## src/rtl/regfile_mp.sv

```systemverilog
// Multi-port register file with SP, PC and masked CCR with one-level interrupt shadow.
// Optional same-cycle write-to-read bypass is enabled by defining REGFILE_BYPASS_EN.
module regfile_mp #(
  parameter int unsigned WIDTH    = 16,
  parameter int unsigned NREG     = 8,
  parameter int unsigned AW       = 4,
  parameter int unsigned CCR_W    = 4,
  parameter logic [31:0] SP_RESET = 32'd2047,
  parameter logic [31:0] SP_MIN   = 32'd0,
  parameter logic [31:0] SP_MAX   = 32'd2047,
  parameter logic [31:0] PC_RESET = 32'd0
) (
  input  logic             clk,
  input  logic             rst,
  input  logic [AW-1:0]    rd_addr1,
  output logic [WIDTH-1:0] rd_data1,
  input  logic [AW-1:0]    rd_addr2,
  output logic [WIDTH-1:0] rd_data2,
  input  logic             wr_en1,
  input  logic [AW-1:0]    wr_addr1,
  input  logic [WIDTH-1:0] wr_data1,
  input  logic             wr_en2,
  input  logic [AW-1:0]    wr_addr2,
  input  logic [WIDTH-1:0] wr_data2,
  input  logic [1:0]       sp_op,
  input  logic [31:0]      sp_load_data,
  output logic [31:0]      sp,
  output logic             sp_fault,
  input  logic [1:0]       pc_op,
  input  logic [31:0]      pc_load_data,
  output logic [31:0]      pc,
  input  logic [CCR_W-1:0] ccr_wr_mask,
  input  logic [CCR_W-1:0] ccr_wr_data,
  input  logic             ccr_save,
  input  logic             ccr_restore,
  output logic [CCR_W-1:0] ccr
);

  localparam int unsigned IW = (NREG > 1) ? $clog2(NREG) : 1;
  localparam logic [AW:0] NregW = (AW + 1)'(NREG);

  logic [WIDTH-1:0] regs_q [NREG];
  logic [31:0]      sp_q, sp_d, pc_q, pc_d;
  logic             sp_fault_q, sp_fault_d;
  logic [CCR_W-1:0] ccr_q, ccr_d, shadow_q, shadow_d;
  logic             rd1_ok, rd2_ok, wr1_ok, wr2_ok;

  assign rd1_ok = {1'b0, rd_addr1} < NregW;
  assign rd2_ok = {1'b0, rd_addr2} < NregW;
  assign wr1_ok = wr_en1 && ({1'b0, wr_addr1} < NregW);
  assign wr2_ok = wr_en2 && ({1'b0, wr_addr2} < NregW);

  always_comb begin
    rd_data1 = rd1_ok ? regs_q[rd_addr1[IW-1:0]] : '0;
    rd_data2 = rd2_ok ? regs_q[rd_addr2[IW-1:0]] : '0;
`ifdef REGFILE_BYPASS_EN
    // Port 2 is applied last so it wins when both write ports match.
    if (wr1_ok && (wr_addr1 == rd_addr1)) rd_data1 = wr_data1;
    if (wr2_ok && (wr_addr2 == rd_addr1)) rd_data1 = wr_data2;
    if (wr1_ok && (wr_addr1 == rd_addr2)) rd_data2 = wr_data1;
    if (wr2_ok && (wr_addr2 == rd_addr2)) rd_data2 = wr_data2;
`endif
  end

  always_ff @(posedge clk or negedge rst) begin
    if (!rst) begin
      for (int unsigned i = 0; i < NREG; i++) regs_q[i] <= '0;
    end else begin
      if (wr1_ok) regs_q[wr_addr1[IW-1:0]] <= wr_data1;
      if (wr2_ok) regs_q[wr_addr2[IW-1:0]] <= wr_data2;
    end
  end

  always_comb begin
    sp_d       = sp_q;
    sp_fault_d = sp_fault_q;
    unique case (sp_op)
      2'b01: begin
        if (sp_q == SP_MIN) sp_fault_d = 1'b1;
        else                sp_d       = sp_q - 32'd1;
      end
      2'b10: begin
        if (sp_q == SP_MAX) sp_fault_d = 1'b1;
        else                sp_d       = sp_q + 32'd1;
      end
      2'b11: begin
        sp_d       = sp_load_data;
        sp_fault_d = 1'b0;
      end
      default: ;
    endcase
  end

  always_comb begin
    pc_d = pc_q;
    unique case (pc_op)
      2'b01:   pc_d = pc_q + 32'd1;
      2'b10:   pc_d = pc_load_data;
      2'b11:   pc_d = pc_q + 32'd2;
      default: ;
    endcase
  end

  always_comb begin
    ccr_d    = (ccr_q & ~ccr_wr_mask) | (ccr_wr_data & ccr_wr_mask);
    shadow_d = shadow_q;
    if (ccr_restore) ccr_d    = shadow_q;
    if (ccr_save)    shadow_d = ccr_q;
  end

  always_ff @(posedge clk or negedge rst) begin
    if (!rst) begin
      sp_q       <= SP_RESET;
      sp_fault_q <= 1'b0;
      pc_q       <= PC_RESET;
      ccr_q      <= '0;
      shadow_q   <= '0;
    end else begin
      sp_q       <= sp_d;
      sp_fault_q <= sp_fault_d;
      pc_q       <= pc_d;
      ccr_q      <= ccr_d;
      shadow_q   <= shadow_d;
    end
  end

  assign sp       = sp_q;
  assign sp_fault = sp_fault_q;
  assign pc       = pc_q;
  assign ccr      = ccr_q;

endmodule

```

## config.mk

```make
export PLATFORM = ihp-sg13g2
export DESIGN_NAME = regfile_mp
export DESIGN_NICKNAME = d
export VERILOG_FILES = /design/src/rtl/regfile_mp.sv
export SDC_FILE = /design/constraint.sdc
export NUM_CORES = 1
export LEC_CHECK = 0
export ABC_CLOCK_PERIOD_IN_PS = 5420
export BUFFER_PORTS_ARGS = -buffer_cell sg13g2_buf_4
export CORE_ASPECT_RATIO = 1.5
export CORE_UTILIZATION = 45
export CTS_BUF_LIST = sg13g2_buf_4
export DETAILED_ROUTE_END_ITERATION = 16
export PLACE_DENSITY = 0.63
export SYNTH_ARGS = -nofsm -noshare
export SYNTH_HDL_FRONTEND = slang
export SYNTH_SLANG_ARGS = --single-unit
```

## constraint.sdc

```tcl
create_clock -name clk -period 5.42 [get_ports clk]
set_clock_uncertainty 0.05 [all_clocks]
set_input_delay 1.626 -clock clk [delete_from_list [all_inputs] [get_ports clk]]
set_output_delay 1.626 -clock clk [all_outputs]
set_load 0.05 [all_outputs]
```

==> metrics.md, run 1 <==
| Metric | Value |
|---|---|
| Seq/Total Area, Yosys | between 30% and 40% |
| Critical Path RT | 3.74 ns |
| Tap Cells | 0 |
| Max IR drop VDD | a little under 3000 uV |
| # setup viols final | 0 |
| Critical path startpoint category | input port |
| Synth Instances | around 1800 |
| Clock root cell | buf_4 |
| First-pass GRT wire length | 95100 um |
| Core Area | 56700 um^2 |
| IO Pins | between 200 and 250 |
| Final Non-Filler Cells | slightly above 2000 |
| Crit path max fanout | 8 |
| Worst Hold Launch | shadow_q[3] |
| Tcrit/Tclk final | about four fifths |
| Iter 0 DRT Violations | between 900 and 1000 |
| Drt total wl | ~62000 um |
| Worst Hold End | ccr[3] |
| Area contributors post-synth | dfrbpq_1 38%, mux4_1 9.5%, o21ai_1 8.3% |
| Overflow after GRT | 0 |
| Most numerous cell in the Yosys netlist | o21ai_1 |
| N_diodes | 0 |
| DRC | 0 |
| Slowest cell on crit path | buf_1 |
| Post-route setup slack | 1.10 ns |
| Final Instance Area | roughly 29000 um^2 |
| Die height | 328 um |
| F_max | 231 MHz |
| DR pass1 iterations | 5 |
| Max_cap viols | 0 |
| Post-route ant nets | 0 |
| Placed inst area | roughly 28000 um^2 |
| Initial antenna violation count | 0 |
| Die W | between 200 and 250 um |
| Critical R2R Capture | sp[1] |
| Post-synth design cell area | about 26000 um^2 |
| Complex-gate fraction of the synthesized area | a little under a fifth |
| CTS tree | done |
| YS warnings | 1 |
| Total Neg Setup Slack | 0 ns |
| Util after Layout | 51.6% |
| Final Hold Fails | 0 |
| Total power | about 4.6 mW |
| Layout cell share with drive strength beyond 1 | 14.6% |
| H-tree depth | 3 |
| Tmin final | 4.32 ns |
| Vias in the first global route | around 13000 |
| Power Density | around 160 nW/um^2 |
| Post-synth cell types | 32 |
| Cell row count | a little under 80 |
| Pre-CTS WS | ~1.1 ns |
| Synth top cells by count | 235 x o21ai_1, 218 x nand2_1, 206 x a21oi_1, 201 x dfrbpq_1, 194 x buf_1 |
| Max Slew Vio Count | 0 |
| Post-CTS resize count | 0 |
| Worst Hold Slack | approximately 0.25 ns |
| HP Class | register to register |
| Relative slew slack | approximately four fifths |
| Most Frequent Cell on Critical Path | buf_4 |
| CP Class | input port to output port |
| Main synth FF type | dfrbpq_1 |
| Syn Nets | 1908 |
| Placed cell count | between 1500 and 2000 |
| GP Congestion | approximately 0.55 |
| Mux contribution to synthesized area | between 10% and 20% |
| Clk pin slew, worst setup/hold paths | 0.05 ns |
| Total clock sinks | 201 |
| # port buffers | between 200 and 250 |
| Worst slew pin tran | around 0.54 ns |
| DIE AREA | 75700 um^2 |
| Largest family of logic cells by synthesized area | simple AND/OR/NAND/NOR gates |
| NumNets Final | roughly 2100 |
| Layout area overhead | 13.5% |
| CP Data Arrival Time | ~2.6 ns |
| FILL cells | about 3300 |
| Clk buf depth | 3 |
| Via count | 13400 |
| Cell accounting for the most synthesized area | dfrbpq_1 |
| Post-DR vias/cell | around 6.6 |
| Status | finished clean |
| DR WL/cell | 30.8 um |
| HPWL Detailed | between 50000 and 60000 um |
| XOR/XNOR Fraction of Synth Area | less than 1% |
| Simple-gate share of the synthesized area | a little under a quarter |
| Yosys top cell area share | 38.2% |
| CP Capture Type | output port |
| Reg2reg start | sp[7] |
| Largest net degree at the start of global routing | 9 |
| Max-fanout violation count | 0 |
| Initial Util | between 40% and 50% |
| FF-to-FF setup slack | 3.03 ns |
| Reg2Reg Depth | 10 |
| RSZ-0062 raised after global routing | no |
| Total GRT Usage | around a tenth |
| Register bit total from synthesis | roughly 200 |
| Syn Area/Cell | 14.5 um^2 |
| Lkg Pwr | 1860 nW |
| Largest stage delay on the critical path | 0.33 ns |
| Hold path cells | 2 |
| Critical path, cell by cell | buf_4, buf_1, mux4_1, nand2b_1, a21oi_1, buf_4 |
| Clk Latency, worst-skew pair | around 0.41 ns |
| Post-CTS Hold Fix Bufs | 0 |
| Multi-input gate area | around 14000 um^2 |
| Post-CTS setup buffers | 0 |
| Register Area | around 9800 um^2 |
| Cts bufs inserted | 44 |
[final cells by class]
type | count | share of cell area, %
inverters | 46 | 0.855
clock buffers | 49 | 2.43
flip-flops and latches | 201 | 33.6
multi-input cells | 1281 | 46.5
repair buffers | 422 | 16.2
clock inverters | 21 | 0.471
[flip-flops by register name, summed over array words and instances, names as in the netlist]
| register | cells |
|---|---|
| pc | 32 |
| ccr | 4 |
| sp | 32 |
| sp_fault | 1 |
| shadow_q | 4 |
| regs_q | 128 |
[worst max path at each step]
stage / start / to
floorplan: rd_addr1[2] / rd_data1[10]
global placement: rd_addr2[2] / rd_data2[9]
detailed placement: rd_addr2[2] / rd_data2[9]
CTS: rd_addr2[2] / rd_data2[9]
global route: rd_addr2[2] / rd_data2[9]
finish: rd_addr2[2] / rd_data2[8]
[metal layers]
metal | GRT usage, % | wire length, um
Metal2 | 27.6 | 32900
Metal3 | 16.3 | 26900
Metal4 | 0.110 | 2360
Metal5 | 0 | 0
[where the power goes]
part / total (mW) / internal (mW) / switching [mW]
combinational: 1.23 / 0.564 / 0.670
sequential: 2.62 / 2.40 / 0.221
clock: 0.747 / 0.349 / 0.397
[critical path: cells and delay by family]
kind	cells	cell delay, ns
compound gates	1	0.09
buf+inv	3	0.60
mux	1	0.26
simple gates	1	0.07
[logic make-up (layout without fill, tap and decap cells)]
| family | Yosys count | count (layout) |
|---|---|---|
| AND/OR/NAND/NOR | 687 | 687 |
| AO/OA/AOI/OAI | 515 | 515 |
| buffers and inverters | 296 | 538 |
| flip-flops | 201 | 201 |
| multiplexers | 75 | 75 |
| XOR/XNOR | 4 | 4 |
[cell usage in the layout, fill, tap and decap left out]
cell and instances:
a21o_1 20, a21oi_1 206, a221oi_1 13, a22oi_1 41
and2_1 16, and3_1 7, and4_1 10, buf_1 191
buf_2 1, buf_4 279, dfrbpq_1 201, inv_1 60
inv_2 4, inv_4 3, mux2_1 11, mux4_1 64
nand2_1 218, nand2b_1 63, nand3_1 42, nand3b_1 4
nand4_1 29, nor2_1 66, nor2b_1 149, nor3_1 40
nor3_2 4, nor4_1 12, nor4_2 3, o21ai_1 235
or2_1 10, or3_1 1, or4_1 13, xnor2_1 3
xor2_1 1
Power figures use the tool's default switching activity.
==> run 2: changes to the inputs <==
--- a/config.mk
+++ b/config.mk
@@ -5,7 +5,7 @@
 export SDC_FILE = /design/constraint.sdc
 export NUM_CORES = 1
 export LEC_CHECK = 0
-export ABC_CLOCK_PERIOD_IN_PS = 5420
+export ABC_CLOCK_PERIOD_IN_PS = 4350
 export BUFFER_PORTS_ARGS = -buffer_cell sg13g2_buf_4
 export CORE_ASPECT_RATIO = 1.5
 export CORE_UTILIZATION = 45
==> constraint.sdc (replaced) <==
create_clock -name clk -period 4.35 [get_ports clk]
set_clock_uncertainty 0.05 [all_clocks]
set_input_delay 1.305 -clock clk [delete_from_list [all_inputs] [get_ports clk]]
set_output_delay 1.305 -clock clk [all_outputs]
set_load 0.05 [all_outputs]
==> run 2 against run 1 <==
  * Setup slack worse by 0.41 ns
  * Critical endpoint is now rd_data2[14]
  * Global-route usage is 0.095 points higher
  * Power is 25% higher
  * Highest routed layer unchanged
==> metrics.md, run 2 (synthesis gave the netlist of run 1 again) <==
| Metric | Value |
|---|---|
| Status | finished clean |
| Die W | 231 um (unchanged) |
| Tap Cells | 0 (unchanged) |
| CP Capture Type | output port |
| CP Class | input port to output port |
| Post-DR vias/cell | 6.70 (+0.77%) |
| CTS tree | done |
| Most frequent cells in the layout | 279 x buf_4, 235 x o21ai_1, 218 x nand2_1 |
| Placed inst area | 28500 um^2 (+0.25%) |
| Initial antenna violation count | 0 (unchanged) |
| GP Congestion | 0.562 (+2.8%) |
| Clk buf depth | 3 (unchanged) |
| Util after Layout | 51.7% (+0.096 points) |
| N_diodes | 0 (unchanged) |
| Clock root cell | buf_4 |
| Total GRT Usage | 10.8% (+0.095 points) |
| Tcrit/Tclk final | about 84% |
| # port buffers | 230 (unchanged) |
| IO Pins | 231 (unchanged) |
| Critical path startpoint category | input port |
| Iter 0 DRT Violations | 854 (-6.4%) |
| Worst slew pin tran | 0.702 ns (+0.159 ns) |
| Max IR drop VDD | 4440 uV (+53%) |
| Post-CTS setup buffers | 0 (unchanged) |
| Post-route setup slack | 0.688 ns (-0.411 ns) |
| H-tree depth | 3 (unchanged) |
| Tmin final | 3.66 ns |
| Via count | 13600 (+1.2%) |
| Layout area overhead | 13.7% |
| Initial Util | 45.5% (unchanged) |
| Post-CTS resize count | 0 (unchanged) |
| Reg with most FFs | regs_q |
| First-pass GRT wire length | 95800 um (+0.76%) |
| NumNets Final | 2134 (+0.38%) |
| Lkg Pwr | 1850 nW (-0.62%) |
| HP Class | register to register |
| DR WL Metal3 | 27000 um (+0.17%) |
| Max Slew Vio Count | 0 (unchanged) |
| Post-CTS Hold Fix Bufs | 0 (unchanged) |
| Reg2Reg Depth | 10 (unchanged) |
| Hold path cells | 2 (unchanged) |
| Total clock sinks | 201 (unchanged) |
| Drt total wl | 63000 um (+1.4%) |
| Vias in the first global route | 13300 (+0.61%) |
| DR WL/cell | 31.1 um (+0.90%) |
| RSZ-0062 raised after global routing | no |
| Max FFs per register | 128 (unchanged) |
| F_max | ~270 MHz |
| Metal2 WL | 33600 um (+2.0%) |
| Clk Latency, worst-skew pair | 0.41 ns (about the same) |
| Layout cell share with drive strength beyond 1 | 14.5% (-0.065 points) |
| Final Hold Fails | 0 (unchanged) |
| Die height | 328 um (unchanged) |
| Overflow after GRT | 0 (unchanged) |
| Post-route ant nets | 0 (unchanged) |
| DR pass1 iterations | 6 (+1) |
| # setup viols final | 0 (unchanged) |
| Pre-CTS WS | 0.690 ns (-0.394 ns) |
| DIE AREA | 75700 um^2 (unchanged) |
| Cts bufs inserted | 43 (-2.3%) |
| Relative slew slack | 72.0% (-6.4 points) |
| Core Area | 56700 um^2 (unchanged) |
| Final Instance Area | 29300 um^2 (+0.19%) |
| Total Neg Setup Slack | 0 ns (unchanged) |
| Cell row count | 77 (unchanged) |
| Top layer used by detailed routing | Metal4 |
| DRC | 0 (unchanged) |
| Power Density | 195 nW/um^2 (+24%) |
| Critical Path RT | 2.99 ns (-0.75 ns) |
| Max-fanout violation count | 0 (unchanged) |
| Most common cell after layout, fill and taps aside | buf_4 |
| Clk pin slew, worst setup/hold paths | 0.04 ns (about the same) |
| CP Data Arrival Time | 2.31 ns (-0.33 ns) |
| HPWL Detailed | 50600 um (+0.86%) |
| Max_cap viols | 0 (unchanged) |
| Largest net degree at the start of global routing | 9 (unchanged) |
| Crit path max fanout | 8 (unchanged) |
| Metal4 routed WL | 2500 um (+5.8%) |
run 2: through the flow:
| step | instances | power [mW] | hold WS (ns) |
|---|---|---|---|
| floorplan | 1778 | 4.33 | 0.217 |
| global route | 2029 | 5.99 | 0.267 |
| global placement | 1959 | 4.81 | 0.228 |
| CTS | 2029 | 5.75 | 0.244 |
| finish | 2029 | 5.74 | 0.247 |
| detailed placement | 1959 | 4.84 | 0.230 |
run 2: worst paths after layout:
check	startpoint	slack [ns]	to
setup reg to reg	sp[2]	2.00	sp[1]
hold reg to reg	shadow_q[2]	0.25	ccr[2]
max in group asynchronous	rst	2.20	pc[18]
setup / recovery	rd_addr2[2]	0.69	rd_data2[14]
hold / removal	shadow_q[2]	0.25	ccr[2]
min in group asynchronous	rst	1.09	regs_q[125]
run 2: area by class of cell:
type / count / area (um^2)
clock buffer: 49 / 711
clock inverter: 21 / 122
fill: 3363 / 27400
inverter: 46 / 250
multi-input combinational: 1281 / 13600
sequential: 201 / 9850
timing repair buffer: 431 / 4800
run 2: layer usage:
layer / global-route usage (%) / up-vias
Metal1: - / 6880
Metal2: 27.8 / 6312
Metal3: 16.3 / 398
Metal4: 0.283 / 0
Metal5: 0 / -
run 2: worst max-delay path: stages:
cell,delay (ns)
buf_4,0.11
buf_1,0.33
mux4_1,0.26
nand2_1,0.06
a21oi_1,0.09
buf_4,0.15
run 2: power by group:
group	internal (mW)	total, mW	switching (mW)
Combinational	0.704	1.54	0.840
Clock	0.430	0.921	0.490
Sequential	2.99	3.27	0.281
Total	4.12	5.74	1.61
==> run 3: changes to the inputs <==
--- a/config.mk
+++ b/config.mk
@@ -5,7 +5,7 @@
 export SDC_FILE = /design/constraint.sdc
 export NUM_CORES = 1
 export LEC_CHECK = 0
-export ABC_CLOCK_PERIOD_IN_PS = 4350
+export ABC_CLOCK_PERIOD_IN_PS = 3400
 export BUFFER_PORTS_ARGS = -buffer_cell sg13g2_buf_4
 export CORE_ASPECT_RATIO = 1.5
 export CORE_UTILIZATION = 45
==> constraint.sdc (replaced) <==
create_clock -name clk -period 3.4 [get_ports clk]
set_clock_uncertainty 0.05 [all_clocks]
set_input_delay 1.02 -clock clk [delete_from_list [all_inputs] [get_ports clk]]
set_output_delay 1.02 -clock clk [all_outputs]
set_load 0.05 [all_outputs]
==> run 3 against run 2 <==
  * Critical path depth is the same
  * Clock-buffer cell count did not move
  * Sequential share of layout area shrank 0.24 points
  * Register-to-register slack lost 1.0 ns
  * First-iteration DRC count increased by 19%
  * Final area increased by 0.72%
  * Cell count up 0.89%
  * Sequential cell count unchanged
  * Global-route usage increased by 0.19 points
  * Largest power group unchanged
  * Highest routed layer is now Metal5
==> metrics.md, run 3 (synthesis gave the netlist of run 1 again) <==
| Metric | Value |
|---|---|
| Status | finished clean |
| Clk Latency, worst-skew pair | 0.41 ns (about the same) |
| DIE AREA | 75700 um^2 (unchanged) |
| Max_cap viols | 0 (unchanged) |
| Initial antenna violation count | 0 (unchanged) |
| Iter 0 DRT Violations | 1012 (+19%) |
| Critical Path RT | 2.33 ns (-0.66 ns) |
| GP Congestion | 0.539 (-4.1%) |
| Total GRT Usage | 11.0% (+0.19 points) |
| Tmin final | ~3.1 ns |
| Reg with most FFs | regs_q |
| Total power | 7.35 mW (+28%) |
| Vias in the first global route | 13400 (+0.99%) |
| F_max | between 300 and 400 MHz |
| CP Data Arrival Time | 1.98 ns (-0.33 ns) |
| Relative slew slack | 77.3% (+5.3 points) |
| Placed cell count | 1979 (+1.0%) |
| Final Instance Area | 29600 um^2 (+0.72%) |
| Max-fanout violation count | 0 (unchanged) |
| Register Area | 9850 um^2 (unchanged) |
| Cts bufs inserted | 45 (+4.7%) |
| Max Slew Vio Count | 0 (unchanged) |
| Crit path max fanout | 8 (unchanged) |
| CP Class | input port to output port |
| DR pass1 iterations | 5 (-1) |
| Post-DR vias/cell | 6.74 (+0.65%) |
| RSZ-0062 raised after global routing | no |
| Lkg Pwr | 1840 nW (-0.59%) |
| Reg2Reg Depth | 10 (unchanged) |
| DR WL/cell | 31.2 um (+0.54%) |
| HPWL Detailed | 51300 um (+1.3%) |
| Critical Path Source | rd_addr2[2] |
| Cell row count | 77 (unchanged) |
| FF-to-FF setup slack | 0.96 ns (-1.04 ns) |
| Via count | 13800 (+1.5%) |
| Clk buf depth | 3 (unchanged) |
| Layout area overhead | 14.6% |
| Most frequent cells in the layout | 280 x buf_4, 235 x o21ai_1, 218 x nand2_1 |
| NumNets Final | 2156 (+1.0%) |
| Layout cell share with drive strength beyond 1 | 15.3% (+0.85 points) |
| Overflow after GRT | 0 (unchanged) |
| CP Capture Type | output port |
| Die W | 231 um (unchanged) |
| Die height | 328 um (unchanged) |
| HP Class | register to register |
| Setup crit end | rd_data2[1] |
| Largest net degree at the start of global routing | 9 (unchanged) |
| Critical path startpoint category | input port |
| Total Neg Setup Slack | 0 ns (unchanged) |
| DRC | 0 (unchanged) |
| # setup viols final | 0 (unchanged) |
| Worst slew pin tran | 0.568 ns (-0.133 ns) |
| DR WL Metal3 | 27700 um (+2.6%) |
| IO Pins | 231 (unchanged) |
| # port buffers | 230 (unchanged) |
| Placed inst area | 28700 um^2 (+0.74%) |
| Post-CTS Hold Fix Bufs | 0 (unchanged) |
| Most common cell after layout, fill and taps aside | buf_4 |
| Post-CTS setup buffers | 0 (unchanged) |
| H-tree depth | 3 (unchanged) |
| Worst Hold Launch | shadow_q[1] |
| Metal2 WL | 33500 um (-0.24%) |
| FILL cells | 3361 (-0.059%) |
| Power Density | 249 nW/um^2 (+27%) |
| Post-route ant nets | 0 (unchanged) |
| Multi-input gate area | 13600 um^2 (unchanged) |
| Drt total wl | 63900 um (+1.4%) |
| Tcrit/Tclk final | ~90% |
| Final Hold Fails | 0 (unchanged) |
| Metal4 routed WL | 2720 um (+8.9%) |
| Total clock sinks | 201 (unchanged) |
| CTS tree | done |
| Critical R2R Capture | sp[24] |
| Reg2reg start | sp[9] |
| First-pass GRT wire length | 97100 um (+1.4%) |
| Tap Cells | 0 (unchanged) |
| Clock root cell | buf_4 |
| Clk pin slew, worst setup/hold paths | 0.04 ns (about the same) |
| Initial Util | 45.5% (unchanged) |
| Final Non-Filler Cells | 2047 (+0.89%) |
| Max FFs per register | 128 (unchanged) |
| Core Area | 56700 um^2 (unchanged) |
| Post-CTS resize count | 0 (unchanged) |
| N_diodes | 0 (unchanged) |
| Max IR drop VDD | 4390 uV (-1.2%) |
## run 3: cell types whose count changed in the layout (fill, tap and decap cells not counted)
cell,delta
buf_1,+3
buf_2,+14
buf_4,+1
buf_8,+2
inv_1,-5
inv_2,+1
inv_4,+2
## run 3: final cells by class
class | instances | area share, %
Timing Repair Buffer | 451 | 17.0
Inverter | 46 | 0.847
Clock buffer | 49 | 2.41
Sequential cell | 201 | 33.3
Clock inverter | 19 | 0.417
Multi-Input combinational cell | 1281 | 46.1
## run 3: layer usage
| layer | global-route usage, % | share of wire (%) |
|---|---|---|
| Metal2 | 28.4 | 52 |
| Metal5 | 0 | 0.080 |
| Metal4 | 0.288 | 4.3 |
| Metal3 | 16.5 | 43 |
## run 3: report_power, final
| group | internal (mW) | switching [mW] |
|---|---|---|
| combinational | 0.905 | 1.09 |
| sequential | 3.83 | 0.356 |
| clock | 0.553 | 0.625 |
| total | 5.28 | 2.07 |
## run 3: how the worst min path moves through the flow
stage,endpoint,cells after the start
finish,ccr[1],2
global route,ccr[0],2
CTS,ccr[0],2
detailed placement,ccr[0],2
global placement,ccr[0],2
floorplan,ccr[0],2
## run 3: critical path: stages
cell and delay [ns]:
buf_4 0.11, buf_1 0.28, mux4_1 0.23, nand2b_1 0.06, a21oi_1 0.11, buf_4 0.16
## run 3: stage by stage
step | worst slack (ns) | hold WS [ns] | utilization [%]
final | 0.347 | 0.248 | 52.1
after detailed placement | 0.351 | 0.227 | 50.6
after CTS | 0.344 | 0.245 | 52.1
after global routing | 0.256 | 0.258 | 52.1
after floorplan | 0.173 | 0.217 | -
after global placement | 0.364 | 0.227 | 50.6
